$ cat config.mk
export PLATFORM = ihp-sg13g2
export DESIGN_NAME = aha_tlx_training_lane
export DESIGN_NICKNAME = d
export VERILOG_FILES = /design/src/rtl/aha_tlx_training_lane.sv
export SDC_FILE = /design/constraint.sdc
export NUM_CORES = 1
export LEC_CHECK = 0
export BUFFER_PORTS_ARGS = -buffer_cell sg13g2_buf_4
export CORE_MARGIN = 20
export CORE_UTILIZATION = 53
export DETAILED_ROUTE_END_ITERATION = 8
export HOLD_SLACK_MARGIN = 0.12
export PLACE_DENSITY = 0.87
export SYNTH_ARGS = -nofsm -noshare
export SYNTH_HDL_FRONTEND = slang
export SYNTH_SLANG_ARGS = --single-unit
$ cat constraint.sdc
create_clock -name clk_i -period 1.9 [get_ports clk_i]
set_clock_uncertainty 0.1 [all_clocks]
set_input_delay 0.38 -clock clk_i [delete_from_list [all_inputs] [get_ports clk_i]]
set_output_delay 0.38 -clock clk_i [all_outputs]
set_load 0.01 [all_outputs]
$ cat src/rtl/aha_tlx_training_lane.sv
// Single-bit TLX link-training lane: RX compares a sliding window against the
// training word and counts hits; TX serialises the word or passes data through.
module aha_tlx_training_lane #(
    parameter int SEQ_W = 32
) (
    input  logic             clk_i,
    input  logic             resetn_i,
    input  logic             d_in_i,
    input  logic             start_i,
    input  logic             clear_i,
    input  logic [SEQ_W-1:0] sequence_i,
    input  logic [SEQ_W-1:0] length_i,
    input  logic             auto_stop_i,
    input  logic             mode_i,
    output logic             done_o,
    output logic             active_o,
    output logic [SEQ_W-1:0] match_count_o,
    output logic             d_out_o
);

    localparam int                IDX_W     = $clog2(SEQ_W);
    localparam logic [IDX_W:0]    FILL_FULL = (IDX_W+1)'(SEQ_W);
    localparam logic [IDX_W-1:0]  TOP_IDX   = IDX_W'(SEQ_W - 1);

    logic             active_q;
    logic             done_q;
    logic [SEQ_W-1:0] match_count_q;
    logic [SEQ_W-1:0] cycle_cnt_q;
    logic [IDX_W:0]   fill_cnt_q;
    logic [IDX_W-1:0] bit_idx_q;
    logic [SEQ_W-1:0] rx_sr_q;
    logic             tx_q;

    logic [SEQ_W-1:0] rx_sr_d;
    logic [IDX_W:0]   fill_cnt_d;
    logic [SEQ_W-1:0] cycle_cnt_d;
    logic [SEQ_W-1:0] match_count_d;
    logic             match_hit;
    logic             len_hit;

    always_comb begin
        rx_sr_d       = {rx_sr_q[SEQ_W-2:0], d_in_i};
        fill_cnt_d    = (fill_cnt_q == FILL_FULL) ? fill_cnt_q : fill_cnt_q + 1'b1;
        cycle_cnt_d   = (&cycle_cnt_q) ? cycle_cnt_q : cycle_cnt_q + 1'b1;
        // Compare the window as it will be after this cycle's shift.
        match_hit     = (fill_cnt_d == FILL_FULL) && (rx_sr_d == sequence_i);
        match_count_d = (match_hit && !(&match_count_q)) ? match_count_q + 1'b1
                                                        : match_count_q;
        len_hit       = (length_i != '0) && (cycle_cnt_q == length_i - 1'b1);
    end

    always_ff @(posedge clk_i) begin
        if (!resetn_i) begin
            active_q      <= 1'b0;
            done_q        <= 1'b0;
            match_count_q <= '0;
            cycle_cnt_q   <= '0;
            fill_cnt_q    <= '0;
            bit_idx_q     <= '0;
            rx_sr_q       <= '0;
            tx_q          <= 1'b0;
        end else if (clear_i || start_i) begin
            // Clear wins over start; rx_sr is left alone since fill_cnt gates compares.
            active_q      <= !clear_i;
            done_q        <= 1'b0;
            match_count_q <= '0;
            cycle_cnt_q   <= '0;
            fill_cnt_q    <= '0;
            bit_idx_q     <= '0;
            tx_q          <= 1'b0;
        end else if (active_q) begin
            rx_sr_q       <= rx_sr_d;
            fill_cnt_q    <= fill_cnt_d;
            match_count_q <= match_count_d;
            tx_q          <= sequence_i[TOP_IDX - bit_idx_q];
            bit_idx_q     <= bit_idx_q + 1'b1;
            cycle_cnt_q   <= cycle_cnt_d;
            if (len_hit) begin
                done_q <= 1'b1;
                if (auto_stop_i) active_q <= 1'b0;
            end
        end else begin
            tx_q <= 1'b0;
        end
    end

    assign done_o        = done_q;
    assign active_o      = active_q;
    assign match_count_o = match_count_q;
    assign d_out_o       = mode_i ? tx_q : d_in_i;

endmodule

$ cat ihp-sg13g2_excerpts/config.mk
# Excerpt of ihp-sg13g2/config.mk
# The design's config.mk overrides what is set with ?=.
export DONT_USE_CELLS += \
sg13g2_lgcp_1 \
sg13g2_sighold \
sg13g2_slgcp_1 \
sg13g2_dfrbp_2
export IO_PLACER_V ?= Metal2
export IO_PLACER_H ?= Metal3
export MIN_ROUTING_LAYER    ?= Metal2
export MAX_ROUTING_LAYER    ?= Metal5
$ cat ihp-sg13g2_excerpts/tech.lef
# Excerpt of ihp-sg13g2/lef/sg13g2_tech.lef
LAYER Metal2
  TYPE ROUTING ;
  DIRECTION VERTICAL ;
  PITCH 0.48 ;
  WIDTH 0.20 ;
END Metal2
LAYER Metal3
  TYPE ROUTING ;
  DIRECTION HORIZONTAL ;
  PITCH 0.42 ;
  WIDTH 0.20 ;
END Metal3
LAYER Metal4
  TYPE ROUTING ;
  DIRECTION VERTICAL ;
  PITCH 0.48 ;
  WIDTH 0.20 ;
END Metal4
LAYER Metal5
  TYPE ROUTING ;
  DIRECTION HORIZONTAL ;
  PITCH 0.42 ;
  WIDTH 0.20 ;
END Metal5
# Excerpt of ihp-sg13g2/lef/sg13g2_stdcell.lef
SITE CoreSite
  CLASS CORE ;
  SIZE 0.48 BY 3.78 ;
END CoreSite
$ cat ihp-sg13g2_excerpts/setRC.tcl
# Excerpt of ihp-sg13g2/setRC.tcl
# Resistance in kohm and capacitance in pF, per um of wire. Final timing uses extracted values instead.
set_layer_rc -layer Metal2 -resistance 2.53519E-03 -capacitance 1.69121E-04
set_layer_rc -layer Metal3 -resistance 1.54329E-03 -capacitance 1.82832E-04
set_layer_rc -layer Metal4 -resistance 6.31424E-04 -capacitance 1.66454E-04
set_layer_rc -layer Metal5 -resistance 6.84051E-04 -capacitance 8.57431E-05
set_wire_rc -signal -resistance 2.07259E-03 -capacitance 1.73072E-04
set_wire_rc -clock -resistance 2.48603E-03 -capacitance 1.44812E-04
$ cat ihp-sg13g2_excerpts/cells.lib
/* Excerpt of the cell library that the flow read, with its values unchanged. It holds, for a
   selection of cell families, the type with the most total area after synthesis. Some cells of the
   worst setup path after layout are included. Delay tables are given for some arcs of that path,
   cut to the rows and columns near its slews and loads. Where several tables fit an arc's edges,
   the slowest sets its delay; tables that set no delay on this path are left out. The other tables
   are samples, cut to their first index points. Everything else is left out. */
/* ihp-sg13g2/lib/sg13g2_stdcell_typ_1p20V_25C.lib */
library (sg13g2_stdcell_typ_1p20V_25C) {
  delay_model : table_lookup;
  capacitive_load_unit (1,pf);
  leakage_power_unit : "1pW";
  time_unit : "1ns";
  voltage_unit : "1V";
  nom_temperature : 25;
  nom_voltage : 1.2;
  operating_conditions (sg13g2_stdcell_typ_1p20V_25C) {
    process : 1;
    temperature : 25;
    voltage : 1.2;
  }
  lu_table_template (TIMING_DELAY_7x7ds1) {
    variable_1 : input_net_transition;
    variable_2 : total_output_net_capacitance;
  }
  power_lut_template (passive_POWER_7x1ds1) {
    variable_1 : input_transition_time;
  }
  cell (sg13g2_a21oi_2) {
    area : 14.5152;
    pin (Y) {
      direction : "output";
      function : "!((A1*A2)+B1)";
      timing () {
        related_pin : "B1";
        timing_sense : negative_unate;
        timing_type : combinational;
        when : "(A1 * !A2)";
        cell_rise (TIMING_DELAY_7x7ds1) {
          index_1 ("0.0186, 0.0966");
          index_2 ("0.001, 0.0468, 0.078");
          values ( \
            "0.0401992, 0.177198, 0.267732", \
            "0.0660543, 0.212434, 0.303201" \
          );
        }
      }
    }
    pin (A1) {
      direction : "input";
      capacitance : 0.00581304;
    }
    pin (A2) {
      direction : "input";
      capacitance : 0.00608028;
    }
    pin (B1) {
      direction : "input";
      capacitance : 0.00564011;
    }
  }
  cell (sg13g2_and2_1) {
    area : 9.072;
    cell_leakage_power : 137.61;
    pin (X) {
      direction : "output";
      function : "(A*B)";
    }
    pin (A) {
      direction : "input";
      capacitance : 0.00254256;
    }
    pin (B) {
      direction : "input";
      capacitance : 0.00253612;
    }
  }
  cell (sg13g2_buf_2) {
    area : 9.072;
    pin (X) {
      direction : "output";
      function : "A";
      timing () {
        related_pin : "A";
        timing_sense : positive_unate;
        timing_type : combinational;
        cell_fall (TIMING_DELAY_7x7ds1) {
          index_1 ("0.0186, 0.0966, 0.174");
          index_2 ("0.001, 0.0468, 0.078");
          values ( \
            "0.0610477, 0.122568, 0.157706", \
            "0.0973287, 0.160149, 0.195372", \
            "0.121182, 0.185907, 0.221283" \
          );
        }
      }
    }
    pin (A) {
      direction : "input";
      capacitance : 0.00261926;
    }
  }
  cell (sg13g2_dfrbpq_1) {
    area : 48.9888;
    cell_leakage_power : 510.516;
    pin (Q) {
      direction : "output";
      function : "IQ";
    }
    pin (CLK) {
      direction : "input";
      capacitance : 0.00276968;
      internal_power () {
        rise_power (passive_POWER_7x1ds1) {
          index_1 ("0.0186, 0.0966, 0.174");
          values ( \
            "0.0110468, 0.0106605, 0.0106869" \
          );
        }
      }
    }
    pin (D) {
      direction : "input";
      capacitance : 0.00141962;
    }
    pin (RESET_B) {
      direction : "input";
      capacitance : 0.00508666;
    }
    ff (IQ,IQN) {
      clear : "RESET_B'";
      clocked_on : "CLK";
      next_state : "D";
    }
  }
  cell (sg13g2_dfrbpq_2) {
    area : 50.8032;
    pin (Q) {
      direction : "output";
      function : "IQ";
      timing () {
        related_pin : "CLK";
        timing_sense : non_unate;
        timing_type : rising_edge;
        cell_rise (TIMING_DELAY_7x7ds1) {
          index_1 ("0.0186, 0.0966, 0.174");
          index_2 ("0.001, 0.0468");
          values ( \
            "0.167479, 0.239245", \
            "0.205028, 0.276785", \
            "0.230715, 0.302456" \
          );
        }
      }
    }
    pin (CLK) {
      direction : "input";
      capacitance : 0.00277906;
    }
    pin (D) {
      direction : "input";
      capacitance : 0.00142328;
    }
    pin (RESET_B) {
      direction : "input";
      capacitance : 0.00513072;
    }
    ff (IQ,IQN) {
      clear : "RESET_B'";
      clocked_on : "CLK";
      next_state : "D";
    }
  }
  cell (sg13g2_mux2_1) {
    area : 18.144;
    cell_leakage_power : 246.339;
    pin (X) {
      direction : "output";
      function : "(!S*A0)+(S*A1)";
    }
    pin (A0) {
      direction : "input";
      capacitance : 0.00278055;
    }
    pin (A1) {
      direction : "input";
      capacitance : 0.00288461;
    }
    pin (S) {
      direction : "input";
      capacitance : 0.00505031;
    }
  }
  cell (sg13g2_nor2_1) {
    area : 7.2576;
    cell_leakage_power : 82.9235;
    pin (Y) {
      direction : "output";
      function : "!(A+B)";
    }
    pin (A) {
      direction : "input";
      capacitance : 0.00304068;
    }
    pin (B) {
      direction : "input";
      capacitance : 0.00291906;
    }
  }
  cell (sg13g2_xor2_1) {
    area : 14.5152;
    cell_leakage_power : 184.817;
    pin (X) {
      direction : "output";
      function : "(A^B)";
      timing () {
        related_pin : "B";
        timing_sense : positive_unate;
        timing_type : combinational;
        when : "!A";
        cell_fall (TIMING_DELAY_7x7ds1) {
          index_1 ("0.0186, 0.0966, 0.174");
          index_2 ("0.001, 0.0234, 0.039");
          values ( \
            "0.0809645, 0.141876, 0.177067", \
            "0.112178, 0.174534, 0.210026", \
            "0.133433, 0.197358, 0.233275" \
          );
        }
      }
    }
    pin (A) {
      direction : "input";
      capacitance : 0.00574527;
    }
    pin (B) {
      direction : "input";
      capacitance : 0.00513561;
    }
  }
}
After elaboration in Yosys (flattened, before gate mapping)
Index checks and enable logic that the tools add are counted.

Flip-flop bits (word level): 109.

$add $sub $neg: 6. $lt $le $gt $ge: 1. Eq/ne operators: 4. Muxes and demuxes: 8. Bitwise logic cells: 4. Reduce and logical (&&, ||, !) cells: 15.

Operators by type and width (count): 32-bit by 1-bit adder with 32-bit output, second input constant (2); 32-bit equality test (2); 32-bit AND reduction (2); 32-bit nonzero test (1); 32-bit by 1-bit subtractor with 32-bit output, second input constant (1); 6-bit equality test, second input constant (2); 2-bit AND reduction (4); 6-bit by 1-bit adder with 6-bit output, second input constant (1); 5-bit by 6-bit less-than comparator with 1-bit output, second input constant (1); 1-bit 2-to-1 mux (6); 6-bit 2-to-1 mux (1); 5-bit by 1-bit adder with 5-bit output, second input constant (1); 1-bit binary-select mux with 5-bit select (1); 5-bit subtractor, first input constant (1); 1-bit NOT (4); 1-bit logical AND (3); 3-bit OR reduction (1); 1-bit logical NOT (2); 2-bit OR reduction (1); 1-bit logical OR (1).

Logic depth before layout (Yosys ltp)
Word-level depth: 6. Gate-level depth with buffers: 12. Mapped depth without buffers: 8.

Worst setup path before layout
Ideal clock, no wire load.

Path kind: input-to-reg. From: input length_i[4]. To: register done_q (netlist: done_o). Arrival: 1697 ps. Required time: 1674 ps. Slack: -23 ps. Cell stages on the path: 10. Buffers on the path: 2. Path through: buf_8 > nor4_2 > nand4_1 > buf_4 > nor3_1 > mux2_1 > o21ai_1 > and3_1 > nand3b_1 > a21oi_1.

Cells in the longest elaborated chain, start to end: 4. Elaborated cells between the ends (all ways): 5. Classes of those cells: add/sub (1); eq/ne (1); reduce/logical (3).

RTL lines: start, declared (RTL line 12) `input logic [SEQ_W-1:0] length_i,`; 32-bit by 1-bit subtractor with 32-bit output (RTL line 49) `len_hit = (length_i != '0) && (cycle_cnt_q == length_i - 1'b1);`; 32-bit equality test (RTL line 49); 1-bit logical AND * (RTL line 49); 2-bit AND reduction (no source line) *; end signal, assigned (RTL line 55) `done_q <= 1'b0;`; end signal, assigned (RTL line 65) `done_q <= 1'b0;`; end signal, assigned (RTL line 79) `done_q <= 1'b1;`; end, declared (RTL line 26) `logic done_q;`.

Mark *: on every way between the ends. The rest lies on a longest branch, timed or not. A chain may end at the register's enable or synchronous reset.

Worst setup path after layout
From: register fill_cnt_q[0]. To: register match_count_q[18] (netlist: match_count_o[18]).

Cells in the longest elaborated chain, start to end: 6. Elaborated cells between the ends (all ways): 7. Classes of those cells: add/sub (1); eq/ne (2); mux (1); reduce/logical (3).

RTL lines: start, declared (RTL line 29) `logic [IDX_W:0] fill_cnt_q;`; start signal, assigned (RTL line 73) `fill_cnt_q <= fill_cnt_d;`; 6-bit by 1-bit adder with 6-bit output or 6-bit equality test (tied branches) (RTL line 43) `fill_cnt_d = (fill_cnt_q == FILL_FULL) ? fill_cnt_q : fill_cnt_q + 1'b1;`; 6-bit 2-to-1 mux * (RTL line 43); 6-bit equality test * (RTL line 46) `match_hit = (fill_cnt_d == FILL_FULL) && (rx_sr_d == sequence_i);`; 1-bit logical AND * (RTL line 46); 1-bit logical AND * (RTL line 47) `match_count_d = (match_hit && !(&match_count_q)) ? match_count_q + 1'b1`; 2-bit AND reduction (no source line) *; end signal, assigned (RTL line 74) `match_count_q <= match_count_d;`; end, declared (RTL line 27) `logic [SEQ_W-1:0] match_count_q;`.

Marks and branches as above.

Use of the excerpt's cells after synthesis
Cells by type: dfrbpq_1 (count 109, total area 5339.8 µm²); xor2_1 (count 66, total area 958.0 µm²); mux2_1 (count 41, total area 743.9 µm²); nor2_1 (count 95, total area 689.5 µm²); and2_1 (count 48, total area 435.5 µm²); buf_2 (count 8, total area 72.6 µm²); types not in the excerpt (28) (count 400, total area 4508.6 µm²); all cells (count 767, total area 12747.7 µm²).

Slew, load and delay along the final worst setup path
Extracted parasitics: loads include the wires, and delays are computed at the effective capacitance, not at the whole load.

Path kind: reg-to-reg. Launch clock arrival: 0.2951 ns.

Arc by arc: dfrbpq_2 (pins CLK->Q, edge in and out rise->rise, input wire delay 0.0000 ns, input transition 0.0299 ns, load 0.0133 pF, cell delay 0.1921 ns, arrival at the output 0.4872 ns); buf_8 (pins A->X, edge in and out rise->rise, input wire delay 0.0002 ns, input transition 0.0404 ns, load 0.0323 pF, cell delay 0.0786 ns, arrival at the output 0.5659 ns); nand4_1 (pins B->Y, edge in and out rise->fall, input wire delay 0.0003 ns, input transition 0.0295 ns, load 0.0116 pF, cell delay 0.1590 ns, arrival at the output 0.7252 ns); mux2_1 (pins S->X, edge in and out fall->rise, input wire delay 0.0001 ns, input transition 0.1594 ns, load 0.0082 pF, cell delay 0.1880 ns, arrival at the output 0.9133 ns); and4_1 (pins B->X, edge in and out rise->rise, input wire delay 0.0001 ns, input transition 0.0532 ns, load 0.0062 pF, cell delay 0.1598 ns, arrival at the output 1.0733 ns); nand4_1 (pins C->Y, edge in and out rise->fall, input wire delay 0.0000 ns, input transition 0.0515 ns, load 0.0066 pF, cell delay 0.1350 ns, arrival at the output 1.2084 ns); buf_2 (pins A->X, edge in and out fall->fall, input wire delay 0.0001 ns, input transition 0.1177 ns, load 0.0177 pF, cell delay 0.1267 ns, arrival at the output 1.3351 ns); a21oi_2 (pins B1->Y, edge in and out fall->rise, input wire delay 0.0005 ns, input transition 0.0415 ns, load 0.0142 pF, cell delay 0.0881 ns, arrival at the output 1.4237 ns); buf_2 (pins A->X, edge in and out rise->rise, input wire delay 0.0001 ns, input transition 0.0841 ns, load 0.0238 pF, cell delay 0.1228 ns, arrival at the output 1.5466 ns); buf_2 (pins A->X, edge in and out rise->rise, input wire delay 0.0001 ns, input transition 0.0595 ns, load 0.0158 pF, cell delay 0.0984 ns, arrival at the output 1.6451 ns); nand4_1 (pins D->Y, edge in and out rise->fall, input wire delay 0.0003 ns, input transition 0.0436 ns, load 0.0065 pF, cell delay 0.1354 ns, arrival at the output 1.7808 ns); xor2_1 (pins B->X, edge in and out fall->fall, input wire delay 0.0001 ns, input transition 0.1138 ns, load 0.0045 pF, cell delay 0.1267 ns, arrival at the output 1.9076 ns); nor2_1 (pins B->Y, edge in and out fall->rise, input wire delay 0.0000 ns, input transition 0.0618 ns, load 0.0024 pF, cell delay 0.0571 ns, arrival at the output 1.9647 ns).

Arrival: 1.9647 ns. Required time: 1.9766 ns. Slack: 0.0119 ns.

==> flow_summary.yaml <==
setup_path:
  r2r_start: "fill_cnt_q[0]$_SDFFE_PP0P_"
  cp-end-kind: "register"
  required_ns: 1.98
  rr_endpoint: "match_count_o[18]$_SDFFE_PP0P_"
  path_class: "register to register"
  r2r_cells: 12
  start_kind: "register"
  cp.arrival_ns: 1.96
  r2r_slack_ns: 0.01
  path_max_fanout: 7
sta:
  slew_viol_final: 0
  setup_viol: 0
  drv_fanout: 1
  hold_viol: 0
  post-route-period-util_pct: 99.4
  timing.fmax_mhz: 530
  tightest_slew_ns: 0.318
  fin_crit_ns: 1.89
  rsz0062_at_grt: "true"
  timing.slew.headroom_pct: 87.3
  holdWs_ns: 0.158
  fin_tns_setup_ns: 0
logic_synthesis:
  yosysWarnings: 1
  ys_ff_latch: 109
  synth_flop_cell: "dfrbpq_1"
  syn_area_um2: 12700
  synth.distinct_cells: 34
  synthCells: 767
  avgSynthCellArea_um2: 16.6
  yosysSeqAreaShare_pct: 41.9
power:
  pwr-share-comb_pct: 5.5
  p_sw_w: 0.000797
  power_frac_seq_pct: 58.5
  leakage_nw: 554
  cell_internal_pwr_w: 0.00452
  ir_worst_vdd_uv: 5740
  swShare_pct: 15.0
  power_density_nw_per_um2: 327
  pwr-share-clk_pct: 36.1
clock_tree:
  cts_buffers: 17
  clock-sinks: 109
  cts-root-buf: "buf_8"
  cts.path.max_buffers: 2
  clock_latency_ns: 0.30
  h-tree-depth: 4
  clkTransAtPathRegs_ns: 0.03
  cts_tree: "done"
floorplan:
  die-area_um2: 38100
  rows: 40
  core-area_um2: 23400
  io_pins: 106
  die_y_um: 195
  taps: 0
  dieWidth_um: 195
  initial_core_util_pct: 54.5
grt:
  grt_overflow_total: 0
  grt_max_degree: 17
  grt_pass1_wl_um: 38400
  grt_use_total_pct: 8.56
  antenna_found_initial: 0
  grt_pass1_vias: 5988
worst_hold_path:
  hold_path_class: "primary input to register"
  holdPathEnd: "rx_sr_q[3]$_SDFFE_PN0P_"
  hold_depth: 2
  hp-start: "resetn_i"
placement:
  port_buffers: 105
  post_dp_cell_area_um2: 15300
  gp_congestion: 0.555
  dpl.hpwl_um: 19500
  post-place-cells: 1027
route:
  num_vias: 5935
  wl_per_cell_um: 23.2
  wl_um: 24500
  antenna_left: 0
  first_iter_violations: 358
  vias_per_cell: 5.63
  dr.pass1.iters: 4
  drc_errors: 0
layout:
  design_area_um2: 16300
  antenna_cells: 0
  drive_above_1_share_pct: 14.6
  fin_nets: 1125
  syn_to_final_growth_pct: 27.6
  layout.cells.non_filler: 1055
status:
  status: "complete, but fails checks"
  violations: "max-fanout violations"
job:
  cap_violations: 0
## stage by stage
step | util [%] | setup WS, ns | total power (W)
detailed placement | 65.6 | -0.277 | 0.00342
CTS | 69.0 | 0.0321 | 0.00534
global placement | 65.6 | -0.255 | 0.00341
finish | 69.6 | 0.0119 | 0.00532
global route | 69.6 | -0.0795 | 0.00545
floorplan | - | 0.00733 | 0.00328
## worst max-delay path: stages, from the launching register on
cell,delay (ns)
dfrbpq_2,0.19
buf_8,0.08
nand4_1,0.16
mux2_1,0.19
and4_1,0.16
nand4_1,0.14
buf_2,0.13
a21oi_2,0.09
buf_2,0.12
buf_2,0.10
nand4_1,0.14
xor2_1,0.13
nor2_1,0.06
## cell families (layout without fill, tap and decap cells)
kind of cell           after synthesis  after routing  synth area share [%]
multiplexers                        52             52                  9.12
buffers and inverters               80            260                  5.44
flip-flops                         109            109                  41.9
XOR/XNOR                           129            129                  14.7
AO/OA/AOI/OAI                       40             40                  3.00
AND/OR/NAND/NOR                    356            356                  25.8
other                                1            109                0.0569
## synthesized netlist by cell type, types with 14 or more instances
library cell	count	area share [%]
nor4_1	16	1.4
buf_1	44	2.5
xnor2_1	63	7.2
mux2_1	41	5.8
o21ai_1	14	1.0
nor2_1	95	5.4
nand2_1	38	2.2
nand4_1	37	3.2
nand3_1	29	2.1
dfrbpq_1	109	42
a21oi_1	18	1.3
inv_1	20	0.85
nor3_1	28	2.0
and2_1	48	3.4
xor2_1	66	7.5
## state kept, by name (all words and copies together) (netlist names)
signal,flops
cycle_cnt_q,32
match_count_o,32
bit_idx_q,5
rx_sr_q,31
tx_q,1
done_o,1
fill_cnt_q,6
active_o,1
## cell type report
| cell class | instances | area (um^2) |
|---|---|---|
| fill | 1057 | 7100 |
| timing repair buffer | 220 | 2510 |
| clock buffer | 17 | 749 |
| tie | 109 | 791 |
| multi-input combinational | 577 | 6750 |
| inverter | 20 | 109 |
| sequential | 109 | 5350 |
| clock inverter | 3 | 16.3 |
## metal layers
layer | GRT usage [%] | wire, um | part of all wire [%] | up-vias
Metal2 | 23.0 | 14100 | 58 | 2651
Metal4 | 0.116 | 544 | 2.2 | 2
Metal3 | 12.4 | 9850 | 40 | 110
Metal1 | - | - | - | 3172
Metal5 | 0 | 4 | 0.016 | -
## placed cells by master (no fill, tap or decap), types with 10 or more instances in the layout
cell type	Yosys	final
buf_4	2	106
dfrbpq_1	109	106
nand2b_1	10	10
and4_1	11	11
inv_1	20	23
nor2_1	95	95
buf_16	1	17
nor3_1	28	27
xnor2_1	63	63
a21oi_1	18	17
nand3_1	29	29
nand2_1	38	38
o21ai_1	14	14
tiehi	1	109
mux2_1	41	41
nor4_1	16	13
buf_1	44	96
nand4_1	37	37
xor2_1	66	66
buf_2	8	12
mux4_1	11	11
and2_1	48	48
## repair_timing
| action | CTS | global route |
|---|---|---|
| resized for setup | 2 | 14 |
| pin swaps | 1 | 14 |
| setup buffers | 2 | 6 |
| setup endpoints to repair | 11 | 35 |
| hold buffers | 0 | 0 |
| gates cloned | 0 | 0 |
## how the worst max path moves through the flow
stage,startpoint,to
6_report,fill_cnt_q[0]$_SDFFE_PP0P_,match_count_o[18]$_SDFFE_PP0P_
3_5_place_dp,length_i[0],active_o$_SDFF_PN0_
3_3_place_gp,length_i[0],active_o$_SDFF_PN0_
2_1_floorplan,length_i[1],done_o$_SDFFE_PP0P_
4_1_cts,fill_cnt_q[0]$_SDFFE_PP0P_,match_count_o[8]$_SDFFE_PP0P_
5_1_grt,fill_cnt_q[0]$_SDFFE_PP0P_,match_count_o[8]$_SDFFE_PP0P_
## power by group through the flow
stage                     clock network [W]  registers (W)  logic (W)
after floorplan                           0        0.00314   0.000144
after global placement                    0        0.00314   0.000274
after detailed placement                  0        0.00314   0.000281
after CTS                           0.00195        0.00311   0.000284
after global routing                0.00203        0.00311   0.000316
final                               0.00192        0.00311   0.000290
Power figures use the tool's default switching activity.
